--- config.mk ---
export PLATFORM = ihp-sg13g2
export DESIGN_NAME = fifo_wr_arbiter
export DESIGN_NICKNAME = d
export VERILOG_FILES = /design/src/rtl/fifo_arb_pkg.sv /design/src/rtl/fifo_rr_pick.sv /design/src/rtl/fifo_wr_arbiter.sv
export SDC_FILE = /design/constraint.sdc
export NUM_CORES = 1
export LEC_CHECK = 0
export BUFFER_PORTS_ARGS = -buffer_cell sg13g2_buf_2
export CELL_PAD_IN_SITES_DETAIL_PLACEMENT = 1
export CELL_PAD_IN_SITES_GLOBAL_PLACEMENT = 2
export CORE_ASPECT_RATIO = 1.75
export CORE_MARGIN = 35
export CORE_UTILIZATION = 25
export CTS_BUF_LIST = sg13g2_buf_8 sg13g2_buf_16
export DETAILED_ROUTE_END_ITERATION = 16
export HOLD_SLACK_MARGIN = 0.1
export PLACE_DENSITY = 0.87
export SLEW_MARGIN = 15
export SYNTH_ARGS = -nofsm -noshare
export SYNTH_HDL_FRONTEND = slang
export SYNTH_SLANG_ARGS = --single-unit
--- constraint.sdc ---
create_clock -name clock -period 1 [get_ports clock]
set_input_delay 0.1 -clock clock [delete_from_list [all_inputs] [get_ports clock]]
set_output_delay 0.1 -clock clock [all_outputs]
set_load 0.005 [all_outputs]
--- src/rtl/fifo_arb_pkg.sv ---
// Shared definitions for the FIFO write-port arbiter: FSM encoding and
// elaboration-time helpers.
package fifo_arb_pkg;

   typedef enum logic {
      ST_IDLE  = 1'b0,
      ST_BURST = 1'b1
   } state_t;

   // Ceiling log2 for sizing index/count fields (value >= 2 expected).
   function automatic int unsigned clog2(input int unsigned value);
      int unsigned v;
      int unsigned r;
      v = (value > 0) ? value - 1 : 0;
      r = 0;
      while (v > 0) begin
         r++;
         v = v >> 1;
      end
      return r;
   endfunction

   // (base + off) mod n, used for round-robin pointer arithmetic.
   function automatic int unsigned rr_wrap(input int unsigned base,
                                           input int unsigned off,
                                           input int unsigned n);
      return (base + off) % n;
   endfunction

endpackage

--- src/rtl/fifo_rr_pick.sv ---
// Combinational round-robin picker: rotate req so last+1 sits at bit 0,
// take the lowest set bit, rotate the pick back to a requester index.
module fifo_rr_pick
   import fifo_arb_pkg::*;
#(
   parameter int unsigned NUM_REQ = 4,
   localparam int unsigned IDX_W  = clog2(NUM_REQ)
) (
   input  logic [NUM_REQ-1:0] req,
   input  logic [IDX_W-1:0]   last,
   output logic [NUM_REQ-1:0] pick_onehot,
   output logic [IDX_W-1:0]   pick_idx,
   output logic               any
);

   logic [NUM_REQ-1:0] rot;
   logic               found;
   int unsigned        first_k;

   always_comb begin
      rot         = '0;
      found       = 1'b0;
      first_k     = 0;
      pick_onehot = '0;
      for (int unsigned k = 0; k < NUM_REQ; k++) begin
         rot[k] = req[IDX_W'(rr_wrap(32'(last), k + 1, NUM_REQ))];
      end
      for (int unsigned k = 0; k < NUM_REQ; k++) begin
         if (!found && rot[k]) begin
            found   = 1'b1;
            first_k = k;
         end
      end
      pick_idx = IDX_W'(rr_wrap(32'(last), first_k + 1, NUM_REQ));
      if (found) begin
         pick_onehot[pick_idx] = 1'b1;
      end
      any = found;
   end

endmodule

--- src/rtl/fifo_wr_arbiter.sv ---
// Round-robin, burst-locked arbiter sharing one FIFO write port between
// NUM_REQ requesters; never offers a word while the FIFO reports full.
module fifo_wr_arbiter
   import fifo_arb_pkg::*;
#(
   parameter int unsigned NUM_REQ   = 4,
   parameter int unsigned WIDTH     = 8,
   parameter int unsigned MAX_BURST = 4,
   localparam int unsigned IDX_W    = clog2(NUM_REQ),
   localparam int unsigned CNT_W    = clog2(MAX_BURST + 1)
) (
   input  logic                     clock,
   input  logic                     aclr,
   input  logic [NUM_REQ-1:0]       req,
   input  logic [NUM_REQ*WIDTH-1:0] req_data,
   output logic [NUM_REQ-1:0]       gnt,
   output logic [NUM_REQ-1:0]       ack,
   output logic                     fifo_wrreq,
   output logic [WIDTH-1:0]         fifo_data,
   input  logic                     fifo_wrfull,
   output logic                     busy,
   output logic [IDX_W-1:0]         owner
);

   state_t             state, state_n;
   logic [NUM_REQ-1:0] gnt_n;
   logic               busy_n;
   logic [IDX_W-1:0]   owner_n;
   logic [IDX_W-1:0]   last, last_n;
   logic [CNT_W-1:0]   cnt, cnt_n;

   logic [NUM_REQ-1:0] pick_onehot;
   logic [IDX_W-1:0]   pick_idx;
   logic               pick_any;
   logic [WIDTH-1:0]   words [NUM_REQ];
   logic               accept;

   fifo_rr_pick #(.NUM_REQ(NUM_REQ)) u_pick (
      .req         (req),
      .last        (last),
      .pick_onehot (pick_onehot),
      .pick_idx    (pick_idx),
      .any         (pick_any)
   );

   // Unpack the flat request data bus into per-requester words.
   always_comb begin
      for (int unsigned i = 0; i < NUM_REQ; i++) begin
         words[i] = req_data[i*WIDTH +: WIDTH];
      end
   end

   always_ff @(posedge clock or posedge aclr) begin
      if (aclr) begin
         state <= ST_IDLE;
         gnt   <= '0;
         busy  <= 1'b0;
         owner <= '0;
         last  <= IDX_W'(NUM_REQ - 1);
         cnt   <= '0;
      end else begin
         state <= state_n;
         gnt   <= gnt_n;
         busy  <= busy_n;
         owner <= owner_n;
         last  <= last_n;
         cnt   <= cnt_n;
      end
   end

   // Next state plus the combinational write-port outputs.
   always_comb begin
      state_n    = state;
      gnt_n      = gnt;
      busy_n     = busy;
      owner_n    = owner;
      last_n     = last;
      cnt_n      = cnt;
      accept     = 1'b0;
      ack        = '0;
      fifo_wrreq = 1'b0;
      fifo_data  = '0;

      case (state)
         ST_IDLE: begin
            if (pick_any) begin
               state_n = ST_BURST;
               gnt_n   = pick_onehot;
               busy_n  = 1'b1;
               owner_n = pick_idx;
               cnt_n   = '0;
            end
         end
         ST_BURST: begin
            accept     = req[owner] & ~fifo_wrfull;
            fifo_wrreq = accept;
            fifo_data  = words[owner];
            ack[owner] = accept;
            // Owner abandoning the grant or the last word of a burst both release the port.
            if (!req[owner] || (accept && cnt == CNT_W'(MAX_BURST - 1))) begin
               state_n = ST_IDLE;
               gnt_n   = '0;
               busy_n  = 1'b0;
               last_n  = owner;
               cnt_n   = '0;
            end else if (accept) begin
               cnt_n = cnt + CNT_W'(1);
            end
         end
         default: begin
            state_n = ST_IDLE;
         end
      endcase
   end

endmodule
* Word level (Yosys, flattened, before mapping)
Cells that the tools add are included.
** Storage, ports and cells
- Input port bits :: 39
- Output and inout bits :: 20
- Logic and storage cells :: 86
- Register bits :: 13
** Operators by class
- Reductions and logical operators :: 15
- Muxes and demuxes :: 40
- Equality and inequality tests :: 4
- $lt $le $gt $ge :: 9
- Add/subtract/negate cells :: 7
- Bitwise gates (word level) :: 5
** Operators by type and width (number)
- two-way mux 8 bit :: 3
- less-than comparator 2 x 3 -> 1 bit (second input constant) :: 6
- two-way mux 1 bit :: 17
- binary-select mux 8 bit (select 2 bit) :: 1
- two-way mux 4 bit :: 3
- binary-select mux 1 bit (select 2 bit) :: 5
- two-way mux 3 bit :: 3
- case mux 4 bit (2 select lines) :: 1
- AND reduction 2 bit :: 4
- adder 2 x 1 -> 2 bit (second input constant) :: 3
- logical AND 1 bit :: 6
- case mux 3 bit (2 select lines) :: 1
- adder 2 bit (second input constant) :: 2
- bitwise AND 4 bit :: 1
- demux 1 bit (select 2 bit) :: 2
- greater-or-equal comparator 2 x 1 -> 1 bit (second input constant) :: 2
- logical NOT 1 bit :: 4
- two-way mux 2 bit :: 2
- case mux 1 bit (2 select lines) :: 2
- adder 3 x 1 -> 3 bit (second input constant) :: 1
- == test 3 x 2 -> 1 bit (second input constant) :: 1
- greater-or-equal comparator 3 bit (second input constant) :: 1
- != test 3 x 1 -> 1 bit (second input constant) :: 1
- inverter 2 -> 3 bit :: 1
- other kinds (6) :: 7

* Logic depth before layout (Yosys ltp)
Gate-level depths: netlist of the first run.
- Depth in word-level cells :: 21
- Gate-level depth with buffers :: 6
- Mapped depth without buffers :: 5

* Hierarchy
From an unflattened synthesis of the first run, not the netlist that was laid out.
** Unflattened totals
- Cell total of the unflattened synthesis :: 129
- Area total of the unflattened synthesis :: 1975.8 um^2
** By module, submodules not included
- fifo_wr_arbiter :: cells each 91, seq. area each 636.9 um^2, area each 1603.9 um^2, times used 1
- fifo_rr_pick :: cells each 38, seq. area each 0.0 um^2, area each 371.9 um^2, times used 1

* Worst setup path after synthesis of the first run
OpenSTA, ideal clock, no wires.
- Path type :: register to register
- From :: register owner[0]
- To :: register gnt[0]
- Clock period less this slack :: 1033 ps
- Buffers on the path :: 1
- Setup time :: 119 ps
- Arrival time :: 914 ps
- Required time :: 881 ps
- Path slack :: -33 ps
- Stages on the path, launching flop included :: 7
- Cell sequence :: dfrbpq_1 > buf_8 > mux4_1 > o21ai_1 > nand2_2 > and3_1 > a21o_1
** On the way
- Word-level cells in the longest chain between the ends :: 7
- Elaborated cells on any way between the ends :: 8
- Those cells by class :: eq/ne (1); mux (2); bitwise (1); reduce/logical (4)
** RTL lines
- start: declaration :: line fifo_wr_arbiter.sv:22 : output logic [IDX_W-1:0] owner
- start signal: assignment :: line fifo_wr_arbiter.sv:65 : owner <= owner_n;
- binary-select mux 1 bit (select 2 bit) * :: line fifo_wr_arbiter.sv:95, fifo_wr_arbiter.sv:100
- two-way mux 1 bit (not written as such) * :: line fifo_wr_arbiter.sv:95, fifo_wr_arbiter.sv:100
- bitwise AND 1 bit :: line fifo_wr_arbiter.sv:95 : accept = req[owner] & ~fifo_wrfull;
- logical AND 1 bit :: line fifo_wr_arbiter.sv:100 : if (!req[owner] || (accept && cnt == CNT_W'(MAX_BURST - 1))) begin
- logical OR 1 bit * :: line fifo_wr_arbiter.sv:100
- != test 2 x 1 -> 1 bit (no source line) *
- AND reduction 2 bit (no source line) *
- end signal: assignment :: line fifo_wr_arbiter.sv:63 : gnt <= gnt_n;
- end: declaration :: line fifo_wr_arbiter.sv:16 : output logic [NUM_REQ-1:0] gnt,
Mark *: on every way between the ends. The rest lies on a longest branch, timed or not. The select of a mux whose other input is x is not followed.
A chain may end at the register's enable or synchronous reset.

* Worst setup path after layout of the first run
- From :: register owner[0]
- To :: output port ack[3]
** On the way
- Word-level cells in the longest chain between the ends :: 6
- Elaborated cells on any way between the ends :: 10
- Those cells by class :: order compare (2); mux (5); bitwise (2); reduce/logical (1)
** RTL lines
- less-than comparator 2 x 3 -> 1 bit (not written as such) / greater-or-equal comparator 2 x 1 -> 1 bit (equally long branches) :: line fifo_wr_arbiter.sv:98 : ack[owner] = accept;
- logical AND 1 bit (not written as such) :: line fifo_wr_arbiter.sv:98
- two-way mux 1 bit (not written as such) :: line fifo_wr_arbiter.sv:98
- demux 1 bit (select 2 bit) :: line fifo_wr_arbiter.sv:98
- bitwise AND 4 bit (no source line) *
- two-way mux 4 bit * :: line fifo_wr_arbiter.sv:84 : case (state)
- end: declaration :: line fifo_wr_arbiter.sv:17 : output logic [NUM_REQ-1:0] ack,
Marked as above.

==> metrics.cfg, run 1 <==
[run_status]
status=finished with violations
violations=setup timing

[power_and_ir_drop]
p_total_mw=3.325
switching_share=0.3055
power_frac_comb=0.550
p_leak_nw=273.8
switching_power_mw=1.016
p_clk_frac=0.104
pwr_density_cell_nw_per_um2=1232
seqPwrFrac=0.346
vdd_drop_max_mv=5.883
intPower_mw=2.309

[routing]
wl_per_cell_um=32.97
dr_wl_metal4_um=24
dr.pass1.iters=4
drc=0
drt_iter0_drc=47
viasPerCell=5.480
ant_nets=0
metal2_length_um=4009
wl_um=6528
routed-via-count=1085
metal3_length_um=2494

[finish]
layout-area-overhead-vs-synth_pct=43.67
nFillCells=550
antenna_cells=0
multiInputGateArea_um2=1130
register_area_um2=640.5
most-common-layout-cells=63 x buf_2, 16 x buf_1, 15 x o21ai_1
final_area_um2=2698
utilization=0.3770
final_nets=238
final-instance-count-excl-fill=198
drive_gt1_frac=0.4040
final_common_cell=buf_2

[cts]
ctsHoldBuffers=0
path_clk_slew_ps=30
cts_sinks=13
clk_latency_ps=130
cts_tree=built
cts_max_path_buffers=2
cts_root_buf=buf_8
cts_buffers=3
htreeDepth=1

[timing]
tns_ps=-355.8
skew_ps=2.108
finalHoldViolCount=0
finalCriticalPeriod_ps=1051
slew_headroom=0.9151
drv_fanout=0
tightest_slew_ps=213.0
rsz0062_at_grt=true
maxSlewViolCount=0
timing.final.crit_share=1.051
setup_viol=16
fmax_ghz=0.9513
fin_ws_ps=-51.16

[place]
place.port_buffers=58
place_area_um2=2489
detailed_place_hpwl_um=5674
dp_cells=189
place_congestion=0.5650

[global_route]
antenna_found_initial=0
grt_overflow=0
gr-usage-all-layers=0.03419
grt_pass1_vias=1118
grt_pass1_wl_um=8920
grt_max_degree=9

[critical_path]
endpoint_kind=output port
cp-start-kind=register
endpoint=ack[3]
worst_r2r_path_depth=6
reg2reg_to=busy$_DFFE_PP0P_
crit_start=owner[0]$_DFFE_PP0P_
worst_ep_required_time_ps=900
r2r_slack_ps=-30
path_max_fanout=4
worst_ep_arrival_time_ps=950
r2r_start=owner[0]$_DFFE_PP0P_
worstSetupPathType=reg2out

[synth]
synth_nets=158
syn_area_um2=1878
ys_seq_area_frac=0.3391
ys_ff_latch=13
yosysUniqueCellTypes=24
ys_warn_count=1
synth.avg_cell_area_um2=15.78
syn_inst=119

[floorplan]
initial_core_util=0.2624
coreArea_um2=7156
dieWidth_um=135.5
tap_cells=0
fp.dieH_um=184.7
num_rows=29
io_pins=59
dieArea_um2=25020

[run]
cap_viol_max_count=0

[hold_path]
holdCritPathClass=reg2reg

==> synthesized netlist by cell type <==
library cell  count  area [µm²]
a21o_1            2       25.40
a21oi_1          10       90.72
a221oi_1          1       14.52
and2_1           11       99.79
and3_1            3       38.10
buf_1             3       21.77
buf_2             4       36.29
buf_4             2       29.03
buf_8             1       23.59
dfrbpq_1         13       636.9
inv_1             5       27.22
mux4_1            9       342.9
nand2_1           7       50.80
nand2_2           2       21.77
nand2b_1          6       54.43
nand3_1           5       45.36
nand3b_1          2       25.40
nor2_1            8       58.06
nor2b_1           4       36.29
nor3_1            2       18.14
nor4_1            2       21.77
o21ai_1          15       136.1
or2_1             1       9.072
xnor2_1           1       14.52
==> power groups by stage <==
| stage | Combinational (mW) | Clock (mW) | Sequential, mW |
|---|---|---|---|
| after global routing | 1.99 | 0.367 | 1.17 |
| after CTS | 1.77 | 0.351 | 1.15 |
| after detailed placement | 1.66 | 0 | 1.15 |
| after global placement | 1.64 | 0 | 1.15 |
| after floorplan | 1.09 | 0 | 1.10 |
| final | 1.83 | 0.345 | 1.15 |
==> area by class of cell <==
class,instances,share of cell area
timing repair buffer,85,0.3053
clock inverter,1,0.002017
sequential,13,0.2374
multi-input combinational,91,0.4190
clock buffer,3,0.02623
inverter,5,0.01009
==> repair_timing <==
| item | 4_1_cts | 5_1_grt |
|---|---|---|
| pin swaps | 0 | 6 |
| setup buffers | 2 | 3 |
| gates resized for setup | 9 | 5 |
| setup endpoints to repair | 13 | 21 |
==> cells by family (layout without fill, tap and decap cells) <==
| logic type | Yosys count | after routing | share of synthesized area |
|---|---|---|---|
| compound gates | 28 | 28 | 0.1420 |
| simple gates | 53 | 53 | 0.2551 |
| flops | 13 | 13 | 0.3391 |
| mux | 9 | 9 | 0.1826 |
| buf+inv | 15 | 94 | 0.07343 |
| xor+xnor | 1 | 1 | 0.007729 |
==> worst max-delay path, stage by stage, from the launching register on <==
cell	delay (ps)
dfrbpq_2	190
mux4_1	220
nand2_2	80
nor2_2	110
and3_1	140
buf_2	90
==> registers in the layout, indices dropped and copies added (netlist names) <==
name and flops:
last 2, busy 1, cnt 3, owner 2
state 1, gnt 4
==> per-layer routing <==
| metal | track usage | part of all wire | up-vias |
|---|---|---|---|
| Metal1 | - | - | 601 |
| Metal2 | 0.09526 | 0.61 | 478 |
| Metal3 | 0.04646 | 0.38 | 6 |
| Metal4 | 0 | 0.0037 | 0 |
| Metal5 | 0 | 0 | - |
==> worst min-delay path by stage <==
stage / endpoint / cells past startpoint / slack [ps] / from
3_3_place_gp: cnt[2]$_DFFE_PP0P_ / 1 / 270 / cnt[2]$_DFFE_PP0P_
2_1_floorplan: ack[1] / 1 / 230 / fifo_wrfull
4_1_cts: cnt[2]$_DFFE_PP0P_ / 1 / 280 / cnt[2]$_DFFE_PP0P_
5_1_grt: cnt[2]$_DFFE_PP0P_ / 1 / 290 / cnt[2]$_DFFE_PP0P_
6_report: cnt[2]$_DFFE_PP0P_ / 1 / 280 / cnt[2]$_DFFE_PP0P_
3_5_place_dp: cnt[2]$_DFFE_PP0P_ / 1 / 270 / cnt[2]$_DFFE_PP0P_
==> stage by stage <==
step	worst slack, ps	hold WS [ps]
after floorplan	-4.307	230.5
after global placement	-4.088	273.4
after detailed placement	-4.808	273.1
after CTS	-30.33	282.4
after global routing	-106.0	288.7
final	-51.16	282.7
No activity file was read; power rests on OpenSTA's default activity.
==> run 2, diff against run 1 <==
--- a/config.mk
+++ b/config.mk
@@ -8,13 +8,12 @@
 export BUFFER_PORTS_ARGS = -buffer_cell sg13g2_buf_2
 export CELL_PAD_IN_SITES_DETAIL_PLACEMENT = 1
 export CELL_PAD_IN_SITES_GLOBAL_PLACEMENT = 2
-export CORE_ASPECT_RATIO = 1.75
 export CORE_MARGIN = 35
-export CORE_UTILIZATION = 25
+export CORE_UTILIZATION = 28
 export CTS_BUF_LIST = sg13g2_buf_8 sg13g2_buf_16
 export DETAILED_ROUTE_END_ITERATION = 16
 export HOLD_SLACK_MARGIN = 0.1
-export PLACE_DENSITY = 0.87
+export PLACE_DENSITY = 0.91
 export SLEW_MARGIN = 15
 export SYNTH_ARGS = -nofsm -noshare
 export SYNTH_HDL_FRONTEND = slang
==> constraint.sdc (replaced) <==
create_clock -name clock -period 1.2 [get_ports clock]
set_input_delay 0.12 -clock clock [delete_from_list [all_inputs] [get_ports clock]]
set_output_delay 0.12 -clock clock [all_outputs]
set_load 0.005 [all_outputs]
==> metrics.cfg, run 2 (synthesis results as in run 1) <==
[timing]
fmax_ghz=0.8879
skew_ps=1.369  ; -0.7387 ps
finalCriticalPeriod_ps=1126
tns_ps=0  ; +355.8 ps
finalHoldViolCount=0  ; unchanged
maxSlewViolCount=0  ; unchanged
slew_headroom=0.8816  ; -0.03348
drv_fanout=0  ; unchanged
rsz0062_at_grt=false
tightest_slew_ps=296.9  ; +83.94 ps
setup_viol=0  ; -16
timing.final.crit_share=0.9385

[floorplan]
coreArea_um2=6169  ; -14%
tap_cells=0  ; unchanged
fp.dieH_um=151.9  ; -18%
dieArea_um2=23070  ; -7.8%
dieWidth_um=151.9  ; +12%
initial_core_util=0.3044  ; +0.04199
io_pins=59  ; unchanged
num_rows=20  ; -31%

[place]
detailed_place_hpwl_um=5623  ; -0.90%
place.port_buffers=58  ; unchanged
place_congestion=0.6043  ; +7.0%

[hold_path]
holdCritPathClass=in2reg
whs_path_depth=3  ; +2

[finish]
most-common-layout-cells=60 x buf_2, 15 x o21ai_1, 13 x dfrbpq_1
regMostFlops=gnt
top_regs=gnt (4), cnt (3)
antenna_cells=0  ; unchanged
final_nets=224  ; -5.9%
nFillCells=459  ; -17%
final_common_cell=buf_2
multiInputGateArea_um2=1114  ; -1.4%
largest_reg_flops=4  ; unchanged
register_area_um2=636.9  ; -0.57%
layout-area-overhead-vs-synth_pct=32.37
utilization=0.4029  ; +0.02591
drive_gt1_frac=0.3696  ; -0.03448

[global_route]
grt_pass1_wl_um=9237  ; +3.6%
antenna_found_initial=0  ; unchanged
grt_pass1_vias=1182  ; +5.7%
gr-usage-all-layers=0.03591  ; +0.001721
grt_max_degree=9  ; unchanged
grt_overflow=0  ; unchanged

[routing]
dr.pass1.iters=4  ; unchanged
drt_iter0_drc=41  ; -13%
wl_um=6366  ; -2.5%
metal2_length_um=3374  ; -16%
wl_per_cell_um=34.60  ; +4.9%
ant_nets=0  ; unchanged
drc=0  ; unchanged
metal3_length_um=2983  ; +20%
routed-via-count=1088  ; +0.28%
viasPerCell=5.913  ; +7.9%
dr_wl_metal4_um=8  ; -67%

[power_and_ir_drop]
p_leak_nw=225.3  ; -18%
pwr_density_cell_nw_per_um2=1029  ; -16%
p_total_mw=2.559  ; -23%
vdd_drop_max_mv=6.493  ; +10%

[critical_path]
worst_r2r_path_depth=6  ; unchanged
endpoint=ack[0]
endpoint_kind=output port
worstSetupPathType=reg2out
worst_ep_arrival_time_ps=1010  ; +60 ps
r2r_start=owner[0]$_DFFE_PP0P_
path_max_fanout=4  ; unchanged
crit_start=owner[0]$_DFFE_PP0P_
cpPeakStageDelay_ps=270  ; +50 ps
reg2reg_to=gnt[0]$_DFFE_PP0P_
cp_slowest_cell=mux4_1
cp_cell_sequence=mux4_1 -> nand2_2 -> nor3_2 -> nor2b_1 -> buf_2
worst_ep_required_time_ps=1080  ; +180 ps
r2r_slack_ps=90  ; +120 ps
cp-start-kind=register

[cts]
clk_latency_ps=130  ; about the same
htreeDepth=1  ; unchanged
cts_root_buf=buf_8
cts_buffers=3  ; unchanged
cts_sinks=13  ; unchanged
path_clk_slew_ps=30  ; about the same
cts_max_path_buffers=2  ; unchanged
cts_tree=built

[run]
cap_viol_max_count=0  ; unchanged

[run_status]
status=complete, no violations

## run 2: layer usage
metal,part of all wire,GRT usage,up-vias
Metal3,0.47,0.06115,4
Metal5,0,0,-
Metal2,0.53,0.08480,517
Metal4,0.0013,0,0
Metal1,-,-,567
## run 2: area by class of cell
cell class,count,share of cell area
flip-flops and latches,13,0.2562
clock inverters,1,0.002190
clock buffers,3,0.02847
inverters,5,0.01095
repair buffers,71,0.2540
multi-input cells,91,0.4482
## run 2: worst max-delay path: cells and delay by family, from the launching register on
family / cells / cell delay (ps)
AND/OR/NAND/NOR: 3 / 310
multiplexers: 1 / 270
flip-flops: 1 / 210
buffers and inverters: 1 / 90
## run 2: worst min path at each step
stage | startpoint | to | slack (ps)
2_1_floorplan | cnt[2]$_DFFE_PP0P_ | cnt[2]$_DFFE_PP0P_ | 260
3_3_place_gp | cnt[2]$_DFFE_PP0P_ | cnt[2]$_DFFE_PP0P_ | 270
3_5_place_dp | cnt[2]$_DFFE_PP0P_ | cnt[2]$_DFFE_PP0P_ | 280
4_1_cts | fifo_wrfull | cnt[0]$_DFFE_PP0P_ | 260
5_1_grt | fifo_wrfull | cnt[0]$_DFFE_PP0P_ | 300
6_report | fifo_wrfull | cnt[0]$_DFFE_PP0P_ | 270
## run 2: timing repair
action                                  4_1_cts  5_1_grt
pin swaps                                     0        1
cloned                                        0        0
endpoints found under the setup margin        7        5
setup buffers                                 0        2
hold buffers                                  0        0
endpoints found under the hold margin         0        0
resized for setup                             2        1
## run 2: per-stage QoR
stage | cells | instance area, µm² | hold WS, ps | setup slack (ps)
CTS | 182 | 2457 | 263.3 | 24.34
detailed placement | 178 | 2375 | 278.8 | 74.35
finish | 184 | 2486 | 270.0 | 73.74
global placement | 178 | 2375 | 266.7 | 129.1
floorplan | 119 | 1878 | 257.6 | 167.3
global route | 184 | 2486 | 298.6 | 4.688
## run 2: where the power goes
part,switching [mW],internal [mW],total [mW]
Clock,0.105,0.187,0.292
Sequential,0.122,0.847,0.969
Combinational,0.581,0.717,1.30
Total,0.808,1.75,2.56
==> run 3, diff against run 2 <==
--- a/config.mk
+++ b/config.mk
@@ -9,11 +9,11 @@
 export CELL_PAD_IN_SITES_DETAIL_PLACEMENT = 1
 export CELL_PAD_IN_SITES_GLOBAL_PLACEMENT = 2
 export CORE_MARGIN = 35
-export CORE_UTILIZATION = 28
-export CTS_BUF_LIST = sg13g2_buf_8 sg13g2_buf_16
+export CORE_UTILIZATION = 29
+export CTS_BUF_LIST = sg13g2_buf_4
 export DETAILED_ROUTE_END_ITERATION = 16
-export HOLD_SLACK_MARGIN = 0.1
-export PLACE_DENSITY = 0.91
+export PLACE_DENSITY = 0.94
+export RECOVER_POWER = 100
 export SLEW_MARGIN = 15
 export SYNTH_ARGS = -nofsm -noshare
 export SYNTH_HDL_FRONTEND = slang
==> metrics.cfg, run 3 (synthesis results as in run 1) <==
[critical_path]
endpoint_kind=output port
path_max_fanout=4  ; unchanged
cp-start-kind=register
worstSetupPathType=reg2out
worst_ep_required_time_ps=1080  ; about the same
worst_ep_arrival_time_ps=1050  ; +40 ps

[floorplan]
coreArea_um2=6060  ; -1.8%
tap_cells=0  ; unchanged
initial_core_util=0.3099  ; +0.005468
dieArea_um2=22640  ; -1.9%
dieWidth_um=150.5  ; -0.94%
io_pins=59  ; unchanged
fp.dieH_um=150.5  ; -0.94%
num_rows=20  ; unchanged

[timing]
setup_viol=0  ; unchanged
skew_ps=6.831  ; +5.462 ps
fin_ws_ps=29.63  ; -44.12 ps
finalHoldViolCount=0  ; unchanged
finalCriticalPeriod_ps=1170  ; +44.12 ps
tightest_slew_ps=282.1  ; -14.87 ps
timing.final.crit_share=0.9753  ; +0.03676
slew_headroom=0.8875  ; +0.005930
fmax_ghz=0.8544  ; -3.8%
maxSlewViolCount=0  ; unchanged
drv_fanout=0  ; unchanged
rsz0062_at_grt=true

[finish]
top_regs=gnt (4), cnt (3)
largest_reg_flops=4  ; unchanged
final_area_um2=2473  ; -0.51%
final_nets=226  ; +0.89%
drive_gt1_frac=0.3387  ; -0.03086
layout-area-overhead-vs-synth_pct=31.69
antenna_cells=0  ; unchanged
regMostFlops=gnt
final-instance-count-excl-fill=186  ; +1.1%
final_common_cell=buf_2
utilization=0.4081  ; +0.005143
most-common-layout-cells=53 x buf_2, 19 x buf_1, 15 x o21ai_1

[global_route]
grt_overflow=0  ; unchanged
antenna_found_initial=0  ; unchanged
gr-usage-all-layers=0.03714  ; +0.001229
grt_pass1_wl_um=8820  ; -4.5%
grt_pass1_vias=1154  ; -2.4%
grt_max_degree=9  ; unchanged

[routing]
top_layer_used=Metal4
viasPerCell=5.925  ; +0.20%
routed-via-count=1102  ; +1.3%
ant_nets=0  ; unchanged
drt_iter0_drc=74  ; +80%
metal3_length_um=3000  ; +0.57%
drc=0  ; unchanged
dr.pass1.iters=4  ; unchanged
metal2_length_um=3572  ; +5.9%
wl_um=6596  ; +3.6%
wl_per_cell_um=35.46  ; +2.5%
dr_wl_metal4_um=23  ; +190%

[power_and_ir_drop]
pwr_density_cell_nw_per_um2=1005  ; -2.4%
vdd_drop_max_mv=5.566  ; -14%
p_leak_nw=215.7  ; -4.3%
p_total_mw=2.485  ; -2.9%

[hold_path]
holdCritPathClass=in2reg

[cts]
clk_latency_ps=180  ; +50 ps
htreeDepth=1  ; unchanged
cts_buffers=3  ; unchanged
cts_tree=built
cts_max_path_buffers=2  ; unchanged
cts_sinks=13  ; unchanged
cts_root_buf=buf_4
path_clk_slew_ps=50  ; +20 ps

[place]
pre_cts_slack_ps=125.0  ; +50.68 ps
detailed_place_hpwl_um=5731  ; +1.9%
place.port_buffers=58  ; unchanged
place_congestion=0.6204  ; +2.7%
dp_cells=178  ; unchanged
place_area_um2=2375  ; unchanged

[run]
cap_viol_max_count=0  ; unchanged

[run_status]
status=complete, no violations

[run 3: cell count changes in the layout (fill, tap and decap cells not counted)]
cell | before | now
buf_4 | 1 | 3
buf_1 | 10 | 19
dfrbpq_1 | 13 | 11
buf_2 | 60 | 53
dfrbpq_2 | 0 | 2
buf_8 | 3 | 1
[run 3: through the flow]
step	setup TNS (ps)	hold WS, ps
after floorplan	0	257.6
after global placement	0	269.1
after detailed placement	0	274.5
after CTS	-1.154	207.1
after global routing	-77.83	225.9
final	0	218.0
[run 3: final timing paths]
kind	from	depth (start not counted)	slack (ps)	to
worst max-delay path	owner[0]$_DFFE_PP0P_	5	30	ack[0]
worst min-delay path	fifo_wrfull	3	220	cnt[0]$_DFFE_PP0P_
worst max register to register	owner[0]$_DFFE_PP0P_	6	150	gnt[3]$_DFFE_PP0P_
worst min register to register	gnt[1]$_DFFE_PP0P_	2	300	gnt[1]$_DFFE_PP0P_
max in group asynchronous	aclr	3	640	cnt[1]$_DFFE_PP0P_
min in group asynchronous	aclr	2	260	gnt[2]$_DFFE_PP0P_
[run 3: cell type report]
type / instances / area (µm²)
multi-input combinational: 91 / 1114
clock buffer: 3 / 43.55
fill: 457 / 3587
inverter: 5 / 27.22
clock inverter: 1 / 5.443
timing repair buffer: 73 / 642.3
sequential: 13 / 640.5
[run 3: metal layers]
metal	track usage	vias to the layer above
Metal1	-	572
Metal2	0.09416	519
Metal5	0	-
Metal4	0	0
Metal3	0.05820	11
[run 3: power breakdown]
part | total (mW) | internal, mW | switching (mW)
combinational | 1.33 | 0.717 | 0.610
sequential | 0.965 | 0.850 | 0.115
clock | 0.193 | 0.0949 | 0.0979
[run 3: repair_timing]
action / CTS / global route
pin swaps: 0 / 3
hold buffers: 0 / 0
endpoints found under the setup margin: 9 / 11
setup buffers: 0 / 4
gates resized for setup: 3 / 3
[run 3: critical path: stages (launching register included)]
cell      delay, ps
dfrbpq_2        200
mux4_1          230
nand2_2         100
nor3_2          120
nor2b_1         120
buf_2            90
